--- src/rtl/mipi_dsi_pkg.sv ---
// -----------------------------------------------------------------------------
// mipi_dsi_pkg
// Shared definitions for the MIPI receive frame sequencer:
//   - packet data-type (DT) codes for sync, blanking and pixel packets
//   - frame sequencer FSM state encoding
//   - bit positions inside the sticky err vector
//   - dt_is_short(): short/long packet classification from the DT code
// -----------------------------------------------------------------------------
package mipi_dsi_pkg;

    // Sync short packets
    localparam logic [5:0] DT_VSS          = 6'h01;
    localparam logic [5:0] DT_VSE          = 6'h11;
    localparam logic [5:0] DT_HSS          = 6'h21;
    localparam logic [5:0] DT_HSE          = 6'h31;

    // Blanking / null long packets
    localparam logic [5:0] DT_NULL         = 6'h09;
    localparam logic [5:0] DT_BLANK        = 6'h19;

    // Pixel stream long packets
    localparam logic [5:0] DT_RGB888       = 6'h3E;
    localparam logic [5:0] DT_RGB666_LOOSE = 6'h2E;
    localparam logic [5:0] DT_RGB666       = 6'h1E;
    localparam logic [5:0] DT_RGB565       = 6'h0E;

    typedef enum logic [2:0] {
        ST_IDLE,
        ST_WAIT_VS,
        ST_FRAME,
        ST_PAYLOAD,
        ST_DISCARD
    } seq_state_t;

    // Sticky error flag positions
    localparam int ERR_TRUNC    = 0;
    localparam int ERR_UNEXP_DT = 1;
    localparam int ERR_LINE_CNT = 2;
    localparam int ERR_TIMEOUT  = 3;

    // Short packets use DT low nibbles 0x0..0x8; long packets use 0x9..0xF.
    function automatic logic dt_is_short(input logic [5:0] dt);
        return (dt[3:0] <= 4'h8);
    endfunction

endpackage

--- src/rtl/mipi_rx_hdr_decode.sv ---
// -----------------------------------------------------------------------------
// mipi_rx_hdr_decode
// Purely combinational header field extraction for one slicer word.
// Ports:
//   din      in  32  slicer word (header layout: DI, WC LSB, WC MSB, ECC)
//   dt       out  6  data type, DI[5:0]
//   wc       out 16  word count, {WC MSB, WC LSB}
//   is_short out  1  DT denotes a short packet
//   is_pixel out  1  DT is one of the pixel stream types
//   is_blank out  1  DT is blanking or null
// -----------------------------------------------------------------------------
module mipi_rx_hdr_decode
    import mipi_dsi_pkg::*;
(
    input  logic [31:0] din,
    output logic [5:0]  dt,
    output logic [15:0] wc,
    output logic        is_short,
    output logic        is_pixel,
    output logic        is_blank
);

    // Virtual channel and ECC are not used by the sequencer.
    logic unused_hdr_bits;
    assign unused_hdr_bits = ^{din[31:30], din[7:0]};

    assign dt       = din[29:24];
    assign wc       = {din[15:8], din[23:16]};
    assign is_short = dt_is_short(din[29:24]);
    assign is_pixel = (din[29:24] == DT_RGB888)       ||
                      (din[29:24] == DT_RGB666_LOOSE) ||
                      (din[29:24] == DT_RGB666)       ||
                      (din[29:24] == DT_RGB565);
    assign is_blank = (din[29:24] == DT_NULL) || (din[29:24] == DT_BLANK);

endmodule

--- src/rtl/mipi_rx_frame_sequencer.sv ---
// -----------------------------------------------------------------------------
// mipi_rx_frame_sequencer
// Consumes the 4-lane slicer word stream, tracks frame/line structure, strips
// CRC/padding from pixel packets and emits a byte-qualified payload stream
// plus vsync/hsync/frame_done strobes. Every output is registered once.
//
// Optional feature: define MIPI_RX_TIMEOUT_EN to add an idle-cycle watchdog
// that forces a resync (err[3]) after TIMEOUT cycles without validin while a
// frame is in progress. Without it err[3] stays 0.
//
// Ports:
//   clk        in   1  core clock
//   rst        in   1  synchronous active-high reset
//   din        in  32  slicer word, first wire byte in [31:24]
//   validin    in   1  din valid
//   pktheader  in   1  din is a packet header (qualified by validin)
//   enable     in   1  0 forces IDLE and drops input
//   err_clr    in   1  clears err (a simultaneous set wins)
//   dout       out 32  payload word
//   dout_valid out  1  dout carries payload
//   dout_bytes out  3  valid bytes in dout, MSB-first
//   line_start out  1  first payload word of a pixel packet
//   vsync      out  1  VSync Start pulse
//   hsync      out  1  HSync Start pulse
//   frame_done out  1  VSync End with the expected line count
//   err        out  4  sticky: truncated, unexpected DT, line count, timeout
//   line_cnt   out 12  pixel packets seen in the current frame
// -----------------------------------------------------------------------------
module mipi_rx_frame_sequencer
    import mipi_dsi_pkg::*;
#(
    parameter int          LANES    = 4,
    parameter logic [11:0] V_ACTIVE = 12'd1200,
    parameter logic [15:0] TIMEOUT  = 16'd65535
) (
    input  logic        clk,
    input  logic        rst,
    input  logic [31:0] din,
    input  logic        validin,
    input  logic        pktheader,
    input  logic        enable,
    input  logic        err_clr,
    output logic [31:0] dout,
    output logic        dout_valid,
    output logic [2:0]  dout_bytes,
    output logic        line_start,
    output logic        vsync,
    output logic        hsync,
    output logic        frame_done,
    output logic [3:0]  err,
    output logic [11:0] line_cnt
);

    localparam logic [15:0] WORD_BYTES   = 16'(LANES);
    localparam logic [2:0]  WORD_BYTES_3 = 3'(LANES);

    seq_state_t  state_q, state_n;
    logic [15:0] rem_q, rem_n;
    logic        first_q, first_n;
    logic [11:0] line_cnt_n;
    logic [3:0]  err_set;
    logic        take_hdr;
    logic        timeout_hit;
    logic [2:0]  beat_bytes;

    logic [31:0] dout_n;
    logic        dout_valid_n, line_start_n, vsync_n, hsync_n, frame_done_n;
    logic [2:0]  dout_bytes_n;

    logic [5:0]  hdr_dt;
    logic [15:0] hdr_wc;
    logic        hdr_short, hdr_pixel, hdr_blank;

    mipi_rx_hdr_decode u_hdr_decode (
        .din      (din),
        .dt       (hdr_dt),
        .wc       (hdr_wc),
        .is_short (hdr_short),
        .is_pixel (hdr_pixel),
        .is_blank (hdr_blank)
    );

    // Blanking/null and every other non-pixel long DT are skipped alike, so the
    // blanking flag itself does not steer anything here.
    logic unused_blank;
    assign unused_blank = hdr_blank;

`ifdef MIPI_RX_TIMEOUT_EN
    logic [15:0] idle_cnt_q, idle_cnt_n;

    always_comb begin
        idle_cnt_n = idle_cnt_q;
        if (validin)
            idle_cnt_n = '0;
        else if (idle_cnt_q != 16'hFFFF)
            idle_cnt_n = idle_cnt_q + 16'd1;
    end

    always_ff @(posedge clk) begin
        if (rst)
            idle_cnt_q <= '0;
        else
            idle_cnt_q <= idle_cnt_n;
    end

    // Only a frame in progress can time out; IDLE/WAIT_VS are already resynced.
    assign timeout_hit = !validin && (idle_cnt_n == TIMEOUT) &&
                         ((state_q == ST_FRAME) || (state_q == ST_PAYLOAD) ||
                          (state_q == ST_DISCARD));
`else
    logic [15:0] unused_timeout;
    assign unused_timeout = TIMEOUT;
    assign timeout_hit    = 1'b0;
`endif

    // NOTE: every signal written here gets a default first, so no path through
    // the block can leave one unassigned and infer a latch.
    always_comb begin
        state_n      = state_q;
        rem_n        = rem_q;
        first_n      = first_q;
        line_cnt_n   = line_cnt;
        err_set      = '0;
        take_hdr     = 1'b0;
        beat_bytes   = '0;
        dout_n       = '0;
        dout_valid_n = 1'b0;
        dout_bytes_n = '0;
        line_start_n = 1'b0;
        vsync_n      = 1'b0;
        hsync_n      = 1'b0;
        frame_done_n = 1'b0;

        if (!enable) begin
            state_n    = ST_IDLE;
            line_cnt_n = '0;
            first_n    = 1'b0;
        end else if (timeout_hit) begin
            err_set[ERR_TIMEOUT] = 1'b1;
            state_n              = ST_WAIT_VS;
        end else begin
            case (state_q)
                ST_IDLE: state_n = ST_WAIT_VS;

                ST_WAIT_VS: begin
                    if (validin && pktheader && hdr_dt == DT_VSS) begin
                        vsync_n    = 1'b1;
                        line_cnt_n = '0;
                        state_n    = ST_FRAME;
                    end
                end

                // Non-header words (CRC, padding) are dropped silently here.
                ST_FRAME: take_hdr = validin && pktheader;

                ST_PAYLOAD: begin
                    if (validin && pktheader) begin
                        err_set[ERR_TRUNC] = 1'b1;
                        take_hdr           = 1'b1;
                    end else if (validin) begin
                        beat_bytes   = (rem_q >= WORD_BYTES) ? WORD_BYTES_3 : rem_q[2:0];
                        dout_n       = din;
                        dout_valid_n = 1'b1;
                        dout_bytes_n = beat_bytes;
                        line_start_n = first_q;
                        first_n      = 1'b0;
                        rem_n        = rem_q - 16'(beat_bytes);
                        if (rem_n == '0)
                            state_n = ST_FRAME;
                    end
                end

                ST_DISCARD: begin
                    if (validin && pktheader) begin
                        err_set[ERR_TRUNC] = 1'b1;
                        take_hdr           = 1'b1;
                    end else if (validin) begin
                        if (rem_q <= WORD_BYTES) begin
                            rem_n   = '0;
                            state_n = ST_FRAME;
                        end else begin
                            rem_n = rem_q - WORD_BYTES;
                        end
                    end
                end

                default: state_n = ST_IDLE;
            endcase

            // Header handling shared by FRAME and by an abandoned packet.
            if (take_hdr) begin
                state_n = ST_FRAME;
                if (hdr_short) begin
                    case (hdr_dt)
                        DT_VSE: begin
                            if (line_cnt == V_ACTIVE)
                                frame_done_n = 1'b1;
                            else
                                err_set[ERR_LINE_CNT] = 1'b1;
                            state_n = ST_WAIT_VS;
                        end
                        DT_VSS: begin
                            if (line_cnt != '0)
                                err_set[ERR_LINE_CNT] = 1'b1;
                            vsync_n    = 1'b1;
                            line_cnt_n = '0;
                        end
                        DT_HSS:  hsync_n = 1'b1;
                        DT_HSE:  begin end
                        default: err_set[ERR_UNEXP_DT] = 1'b1;
                    endcase
                end else begin
                    rem_n = hdr_wc;
                    if (hdr_wc != '0) begin
                        if (hdr_pixel) begin
                            line_cnt_n = (line_cnt == 12'hFFF) ? line_cnt : line_cnt + 12'd1;
                            first_n    = 1'b1;
                            state_n    = ST_PAYLOAD;
                        end else begin
                            state_n = ST_DISCARD;
                        end
                    end
                end
            end
        end
    end

    // NOTE: sequential state uses non-blocking assignments so every register
    // samples the pre-edge values, independent of statement order.
    always_ff @(posedge clk) begin
        if (rst) begin
            state_q    <= ST_IDLE;
            rem_q      <= '0;
            first_q    <= 1'b0;
            line_cnt   <= '0;
            err        <= '0;
            dout       <= '0;
            dout_valid <= 1'b0;
            dout_bytes <= '0;
            line_start <= 1'b0;
            vsync      <= 1'b0;
            hsync      <= 1'b0;
            frame_done <= 1'b0;
        end else begin
            state_q    <= state_n;
            rem_q      <= rem_n;
            first_q    <= first_n;
            line_cnt   <= line_cnt_n;
            // A flag raised in the same cycle as err_clr survives the clear.
            err        <= (err & ~{4{err_clr}}) | err_set;
            dout       <= dout_n;
            dout_valid <= dout_valid_n;
            dout_bytes <= dout_bytes_n;
            line_start <= line_start_n;
            vsync      <= vsync_n;
            hsync      <= hsync_n;
            frame_done <= frame_done_n;
        end
    end

endmodule

--- config.mk ---
export PLATFORM = ihp-sg13g2
export DESIGN_NAME = mipi_rx_frame_sequencer
export DESIGN_NICKNAME = d
export VERILOG_FILES = /design/src/rtl/mipi_dsi_pkg.sv /design/src/rtl/mipi_rx_hdr_decode.sv /design/src/rtl/mipi_rx_frame_sequencer.sv
export SDC_FILE = /design/constraint.sdc
export NUM_CORES = 1
export LEC_CHECK = 0
export BUFFER_PORTS_ARGS = -buffer_cell sg13g2_buf_2
export CAP_MARGIN = 20
export CORE_MARGIN = 22
export CORE_UTILIZATION = 25
export CTS_BUF_LIST = sg13g2_buf_2
export DETAILED_ROUTE_END_ITERATION = 6
export SLEW_MARGIN = 20
export SYNTH_ARGS = -nofsm -noshare
export SYNTH_HDL_FRONTEND = slang
export SYNTH_HIERARCHICAL = 1
export SYNTH_SLANG_ARGS = --single-unit
--- constraint.sdc ---
create_clock -name clk -period 1.9 [get_ports clk]
set_clock_uncertainty 0.15 [all_clocks]
set_input_delay 0.285 -clock clk [delete_from_list [all_inputs] [get_ports clk]]
set_output_delay 0.285 -clock clk [all_outputs]
set_load 0.01 [all_outputs]
==> run_results.csv, run 1 <==
group,metric,value,unit
cells_and_area,final_area,9440,sq um
clock_network,insertion_delay,340,ps
synthesis,synth-warning-count,4,
routing,dr.pass1.iters,4,
cells_and_area,layout.nets,716,
sta,max-slew-margin-rel,86.4,%
setup_path,rr_worst_depth,6,
cells_and_area,synthToLayoutAreaGrowth,28.8,%
routing,drcViolationCount,0,
sta,max_freq,575,MHz
routing,initialDrtViolationCount,230,
clock_network,cts_buffers,17,
setup_path,worstPathMaxFanout,7,
clock_network,cts_buffer_depth,2,
synthesis,avgSynthCellArea,16.1,sq um
cells_and_area,antenna_cells,0,
sta,hold_viol_final,0,
power_and_ir_drop,power_density,300,nW/um^2
min_path,holdPathStages,3,
clock_network,htree_levels,4,
cells_and_area,instances_no_fill,680,
clock_network,clk_transition_reported_paths,70,ps
synthesis,synthCells,456,
sta,fin_crit,1740,ps
global_routing,antenna_found_initial,0,
clock_network,clock-sinks,76,
flow_run,drv_cap,0,
place,dp_hpwl,13.8,mm
sta,timing.hold.ws,73.2,ps
synthesis,syn_area,7330,sq um
place,dp_cells,622,
die,core_area,29100,sq um
setup_path,critPathKind,"reg -> reg",
cells_and_area,n_fill_cell,1946,
min_path,min_path_type,"in -> reg",
global_routing,overflow,0,
setup_path,end_kind,"register",
sta,finalSetupViolCount,0,
global_routing,grt_use_total,5.08,%
place,io_buffers,93,
clock_network,cts_resized,0,
sta,grt_setup_unrepaired,"false",
die,io_pins,94,
die,fp.dieH,215,um
clock_network,tritoncts,"built",
routing,vias,3771,
routing,wl,17.5,mm
routing,post_drt_wl_per_cell,25.8,um
die,design.die.area,46300,sq um
status,status,"finished, violations left",
global_routing,grt_pass1_wl,26.1,mm
die,dieWidth,215,um
power_and_ir_drop,finalPower,2840,uW
sta,drv_fanout,1,
global_routing,grt_max_degree,17,
power_and_ir_drop,ir_drop,0.00221,V
routing,ant_nets,0,
power_and_ir_drop,leakage,1.26,uW
sta,worst_pin_slew,342,ps
setup_path,critPathRequiredTime,1970,ps
cells_and_area,drive_above_1_share,18.4,%
place,placed_cell_area,8680,sq um
place,gp_congestion,0.523,
sta,min_period_over_period,91.5,%
status,violations,"max-fanout violations",
routing,via_per_inst,5.55,
die,rows,45,
die,nWellTaps,0,
sta,drv_slew,0,
die,start_util,25.2,%
setup_path,crit_arrival,1800,ps
global_routing,grt_pass1_vias,3865,
clock_network,cts_root_buf,"buf_2",
cells_and_area,utilization,32.5,%
setup_path,worst_setup_path_start_kind,"register",
==> flip-flops by register name, indices dropped and copies added (netlist names) <==
| register | cells |
|---|---|
| dout_bytes | 3 |
| state_q | 3 |
| vsync | 1 |
| err | 4 |
| hsync | 1 |
| rem_q | 16 |
| first_q | 1 |
| dout | 32 |
| line_cnt | 12 |
| line_start | 1 |
| frame_done | 1 |
| dout_valid | 1 |
==> report_power, final <==
| part | internal (uW) | switching [uW] | total, uW |
|---|---|---|---|
| clock network | 180 | 351 | 532 |
| registers | 2150 | 1.25 | 2150 |
| logic | 74.1 | 81.4 | 156 |
| total | 2400 | 433 | 2840 |
==> metal layers <==
layer / track usage, % / routed length [um] / vias to the layer above
Metal2: 11.4 / 8260 / 1674
Metal1: - / - / 2025
Metal5: 0 / 0 / -
Metal4: 0 / 382 / 0
Metal3: 9.12 / 8890 / 72
==> critical path, stage by stage (launching register included) <==
cell and delay [ps]:
dfrbpq_1 270, nand4_1 210, nor3_1 270, nand4_1 230, a22oi_1 290, nand2_1 100, a21oi_1 80
==> timing repair <==
action / 4_1_cts / 5_1_grt
hold buffers: 34 / 0
setup buffers: 0 / 3
endpoints found under the hold margin: 41 / 0
setup endpoints to repair: 0 / 5
==> stage by stage <==
step           setup WS, ps  TNS (ps)
2_1_floorplan           326         0
3_3_place_gp           40.6         0
3_5_place_dp          -10.7     -11.0
4_1_cts                23.3         0
5_1_grt                4.83         0
6_report                162         0
==> area by class of cell <==
class	instances	area, sq um	share of cell area, %
Clock buffer	17	154	1.63
Clock inverter	4	21.8	0.231
Inverter	11	61.7	0.653
Multi-Input combinational cell	323	3160	33.5
Sequential cell	76	3720	39.4
Tie cell	76	552	5.84
Timing Repair Buffer	173	1770	18.7
==> path summary, 6_finish.rpt <==
check	slack, ps	start	endpoint
setup / recovery	160	line_cnt[1]$_SDFFE_PP0P_	line_cnt[6]$_SDFFE_PP0P_
hold / removal	70	din[24]	hsync$_SDFF_PP0_
setup reg to reg	160	line_cnt[1]$_SDFFE_PP0P_	line_cnt[6]$_SDFFE_PP0P_
hold reg to reg	130	err[3]$_SDFF_PP0_	err[3]$_SDFF_PP0_
==> layout by cell type, fill, tap and decap left out, types with 3 or more instances in the layout <==
| cell type | count |
|---|---|
| o21ai_1 | 31 |
| buf_1 | 40 |
| nand3b_1 | 8 |
| inv_1 | 14 |
| nor2b_1 | 9 |
| tiehi | 76 |
| nor3_1 | 13 |
| and4_1 | 5 |
| and2_1 | 51 |
| a21oi_1 | 35 |
| dfrbpq_1 | 76 |
| nor2_1 | 29 |
| a21o_1 | 10 |
| a22oi_1 | 17 |
| nand2_1 | 23 |
| buf_2 | 113 |
| nor4_2 | 5 |
| a221oi_1 | 3 |
| and3_1 | 7 |
| nand2b_1 | 13 |
| or2_1 | 5 |
| nand3_1 | 22 |
| dlygate4sd3_1 | 34 |
| nand4_1 | 15 |
| nor4_1 | 12 |
Power figures use the tool's default switching activity.
==> inputs of run 2 (changes only) <==
BUFFER_PORTS_ARGS = unset   (was -buffer_cell sg13g2_buf_2)
DONT_BUFFER_PORTS = 1   (was unset)
PLACE_DENSITY = 0.46   (was unset)
==> run 2 against run 1 <==
The run still ends with max-fanout violations unresolved; routed wire length grew 10%; register-to-register slack better by 30 ps; sequential share of layout area up 2.7 points; via count down 3.8%; combinational power down 11%; fmax down 0.62%; clock power up 2%; critical path type is now in -> reg; highest routed layer unchanged.
==> run_results.csv, run 2 (synthesis results as in run 1) <==
group,metric,value,unit
power_and_ir_drop,leakage,1.29,uW
setup_path,crit_arrival,1830,ps
sta,drv_fanout,1,
routing,post_drt_wl_per_cell,31.8,um
setup_path,worst_setup_path_start_kind,"input pin",
die,start_util,25.2,%
place,io_buffers,0,
global_routing,grt_pass1_vias,3650,
cells_and_area,drive_above_1_share,4.93,%
sta,min_period_over_period,92.1,%
global_routing,grt_pass1_wl,27.9,mm
cells_and_area,max_flop_register,"dout",
global_routing,grt_max_degree,20,
setup_path,critPathRequiredTime,1980,ps
power_and_ir_drop,ir_drop,0.00246,V
place,gp_congestion,0.504,
routing,via_per_inst,5.97,
global_routing,grt_use_total,5.61,%
sta,finalSetupViolCount,0,
die,io_pins,94,
place,dp_hpwl,14.2,mm
cells_and_area,utilization,30.4,%
routing,drcViolationCount,0,
power_and_ir_drop,pwr-share-clk,19.3,%
setup_path,critPathMaxStageDelay,370,ps
die,rows,45,
cells_and_area,final_cell_mix,"76 x dfrbpq_1, 76 x tiehi, 51 x and2_1, 50 x buf_1, 47 x dlygate4sd3_1",
cells_and_area,multiInputGateArea,3160,sq um
setup_path,worstPathMaxFanout,8,
setup_path,critical_path.top_delay_family,"buffers and inverters",
routing,dr.pass1.iters,5,
sta,hold_viol_final,0,
die,core_area,29100,sq um
clock_network,insertion_delay,350,ps
sta,max-slew-margin-rel,86.1,%
status,status,"finished, violations left",
cells_and_area,largest_reg_flops,32,
global_routing,overflow,0,
clock_network,cts_buffers,17,
die,design.die.area,46300,sq um
sta,fin_crit,1750,ps
routing,vias,3627,
die,nWellTaps,0,
clock_network,clock-sinks,76,
global_routing,antenna_found_initial,0,
setup_path,critPathKind,"in -> reg",
power_and_ir_drop,internal_power,2390,uW
clock_network,tritoncts,"built",
routing,ant_nets,0,
die,dieWidth,215,um
sta,fin_ws,151,ps
setup_path,end_kind,"register",
cells_and_area,largestRegisters,"dout (32), rem_q (16), line_cnt (12)",
cells_and_area,antenna_cells,0,
routing,wl,19.3,mm
cells_and_area,n_fill_cell,1978,
clock_network,cts_root_buf,"buf_2",
sta,max_freq,572,MHz
min_path,min_path_type,"in -> reg",
power_and_ir_drop,swShare,15.4,%
sta,grt_setup_unrepaired,"false",
power_and_ir_drop,power_density,320,nW/um^2
power_and_ir_drop,p_seq_share,75.8,%
place,pre_cts_ws,3.06,ps
cells_and_area,seqCellArea,3720,sq um
sta,drv_slew,0,
setup_path,cp_cell_sequence,"dlygate4sd3_1 > buf_1 > buf_2 > inv_1 > nand2_1 > nor2_1 > buf_2 > buf_1 > and2_1",
clock_network,clk_transition_reported_paths,60,ps
power_and_ir_drop,p_comb_share,4.9,%
power_and_ir_drop,p_sw,436,uW
sta,setup_tns,0,ps
cells_and_area,layout.nets,644,
status,violations,"max-fanout violations",
cells_and_area,final_area,8850,sq um
routing,initialDrtViolationCount,164,
place,placed_cell_area,7840,sq um
clock_network,htree_levels,4,
die,fp.dieH,215,um
cells_and_area,synthToLayoutAreaGrowth,20.7,%
sta,worst_pin_slew,349,ps
setup_path,worstPathBufferInverterCount,6,
flow_run,drv_cap,0,
clock_network,cts_buffer_depth,2,
setup_path,cp_slowest_cell,"dlygate4sd3_1",
-- run 2: final cells by class --
type | count | area share (%)
Clock buffer | 17 | 1.74
Clock inverter | 4 | 0.246
Inverter | 11 | 0.697
Multi-Input combinational cell | 323 | 35.7
Sequential cell | 76 | 42.1
Tie cell | 76 | 6.23
Timing Repair Buffer | 101 | 13.2
-- run 2: through the flow --
step	std cells	total power, uW	hold WS, ps
after floorplan	531	2260	105
after global placement	532	2250	125
after detailed placement	532	2250	124
after CTS	595	2850	0.706
after global routing	608	2940	23.5
final	608	2830	75.7
-- run 2: timing repair --
item                                    4_1_cts  5_1_grt
setup buffers                                 0        4
resized for setup                             0        1
endpoints found under the hold margin        56        5
hold buffers                                 42        5
endpoints found under the setup margin        0       19
-- run 2: final timing paths --
check,from,endpoint,depth (start not counted),slack [ps]
worst max-delay path,rst,dout[3]$_SDFF_PP0_,9,150
worst min-delay path,validin,state_q[1]$_SDFFE_PP0P_,4,80
worst max register to register,line_cnt[6]$_SDFFE_PP0P_,line_cnt[1]$_SDFFE_PP0P_,6,190
worst min register to register,first_q$_SDFF_PP0_,line_start$_SDFF_PP0_,1,130
-- run 2: power by group through the flow --
stage               registers, uW  logic (uW)  clock network, uW
detailed placement           2190        60.4                  0
CTS                          2140         127                579
global placement             2190        60.3                  0
finish                       2150         139                545
global route                 2140         153                645
floorplan                    2190        67.7                  0
-- run 2: worst min-delay path: cells and delay by family --
family	cells	cell delay (ps)
simple gates	1	30
compound gates	3	210
-- run 2: per-layer routing --
metal | GRT usage (%) | vias to the layer above | routed length, um
Metal1 | - | 1877 | -
Metal2 | 13.8 | 1651 | 9980
Metal3 | 9.14 | 99 | 8860
Metal4 | 0.0293 | 0 | 473
Metal5 | 0 | - | 0
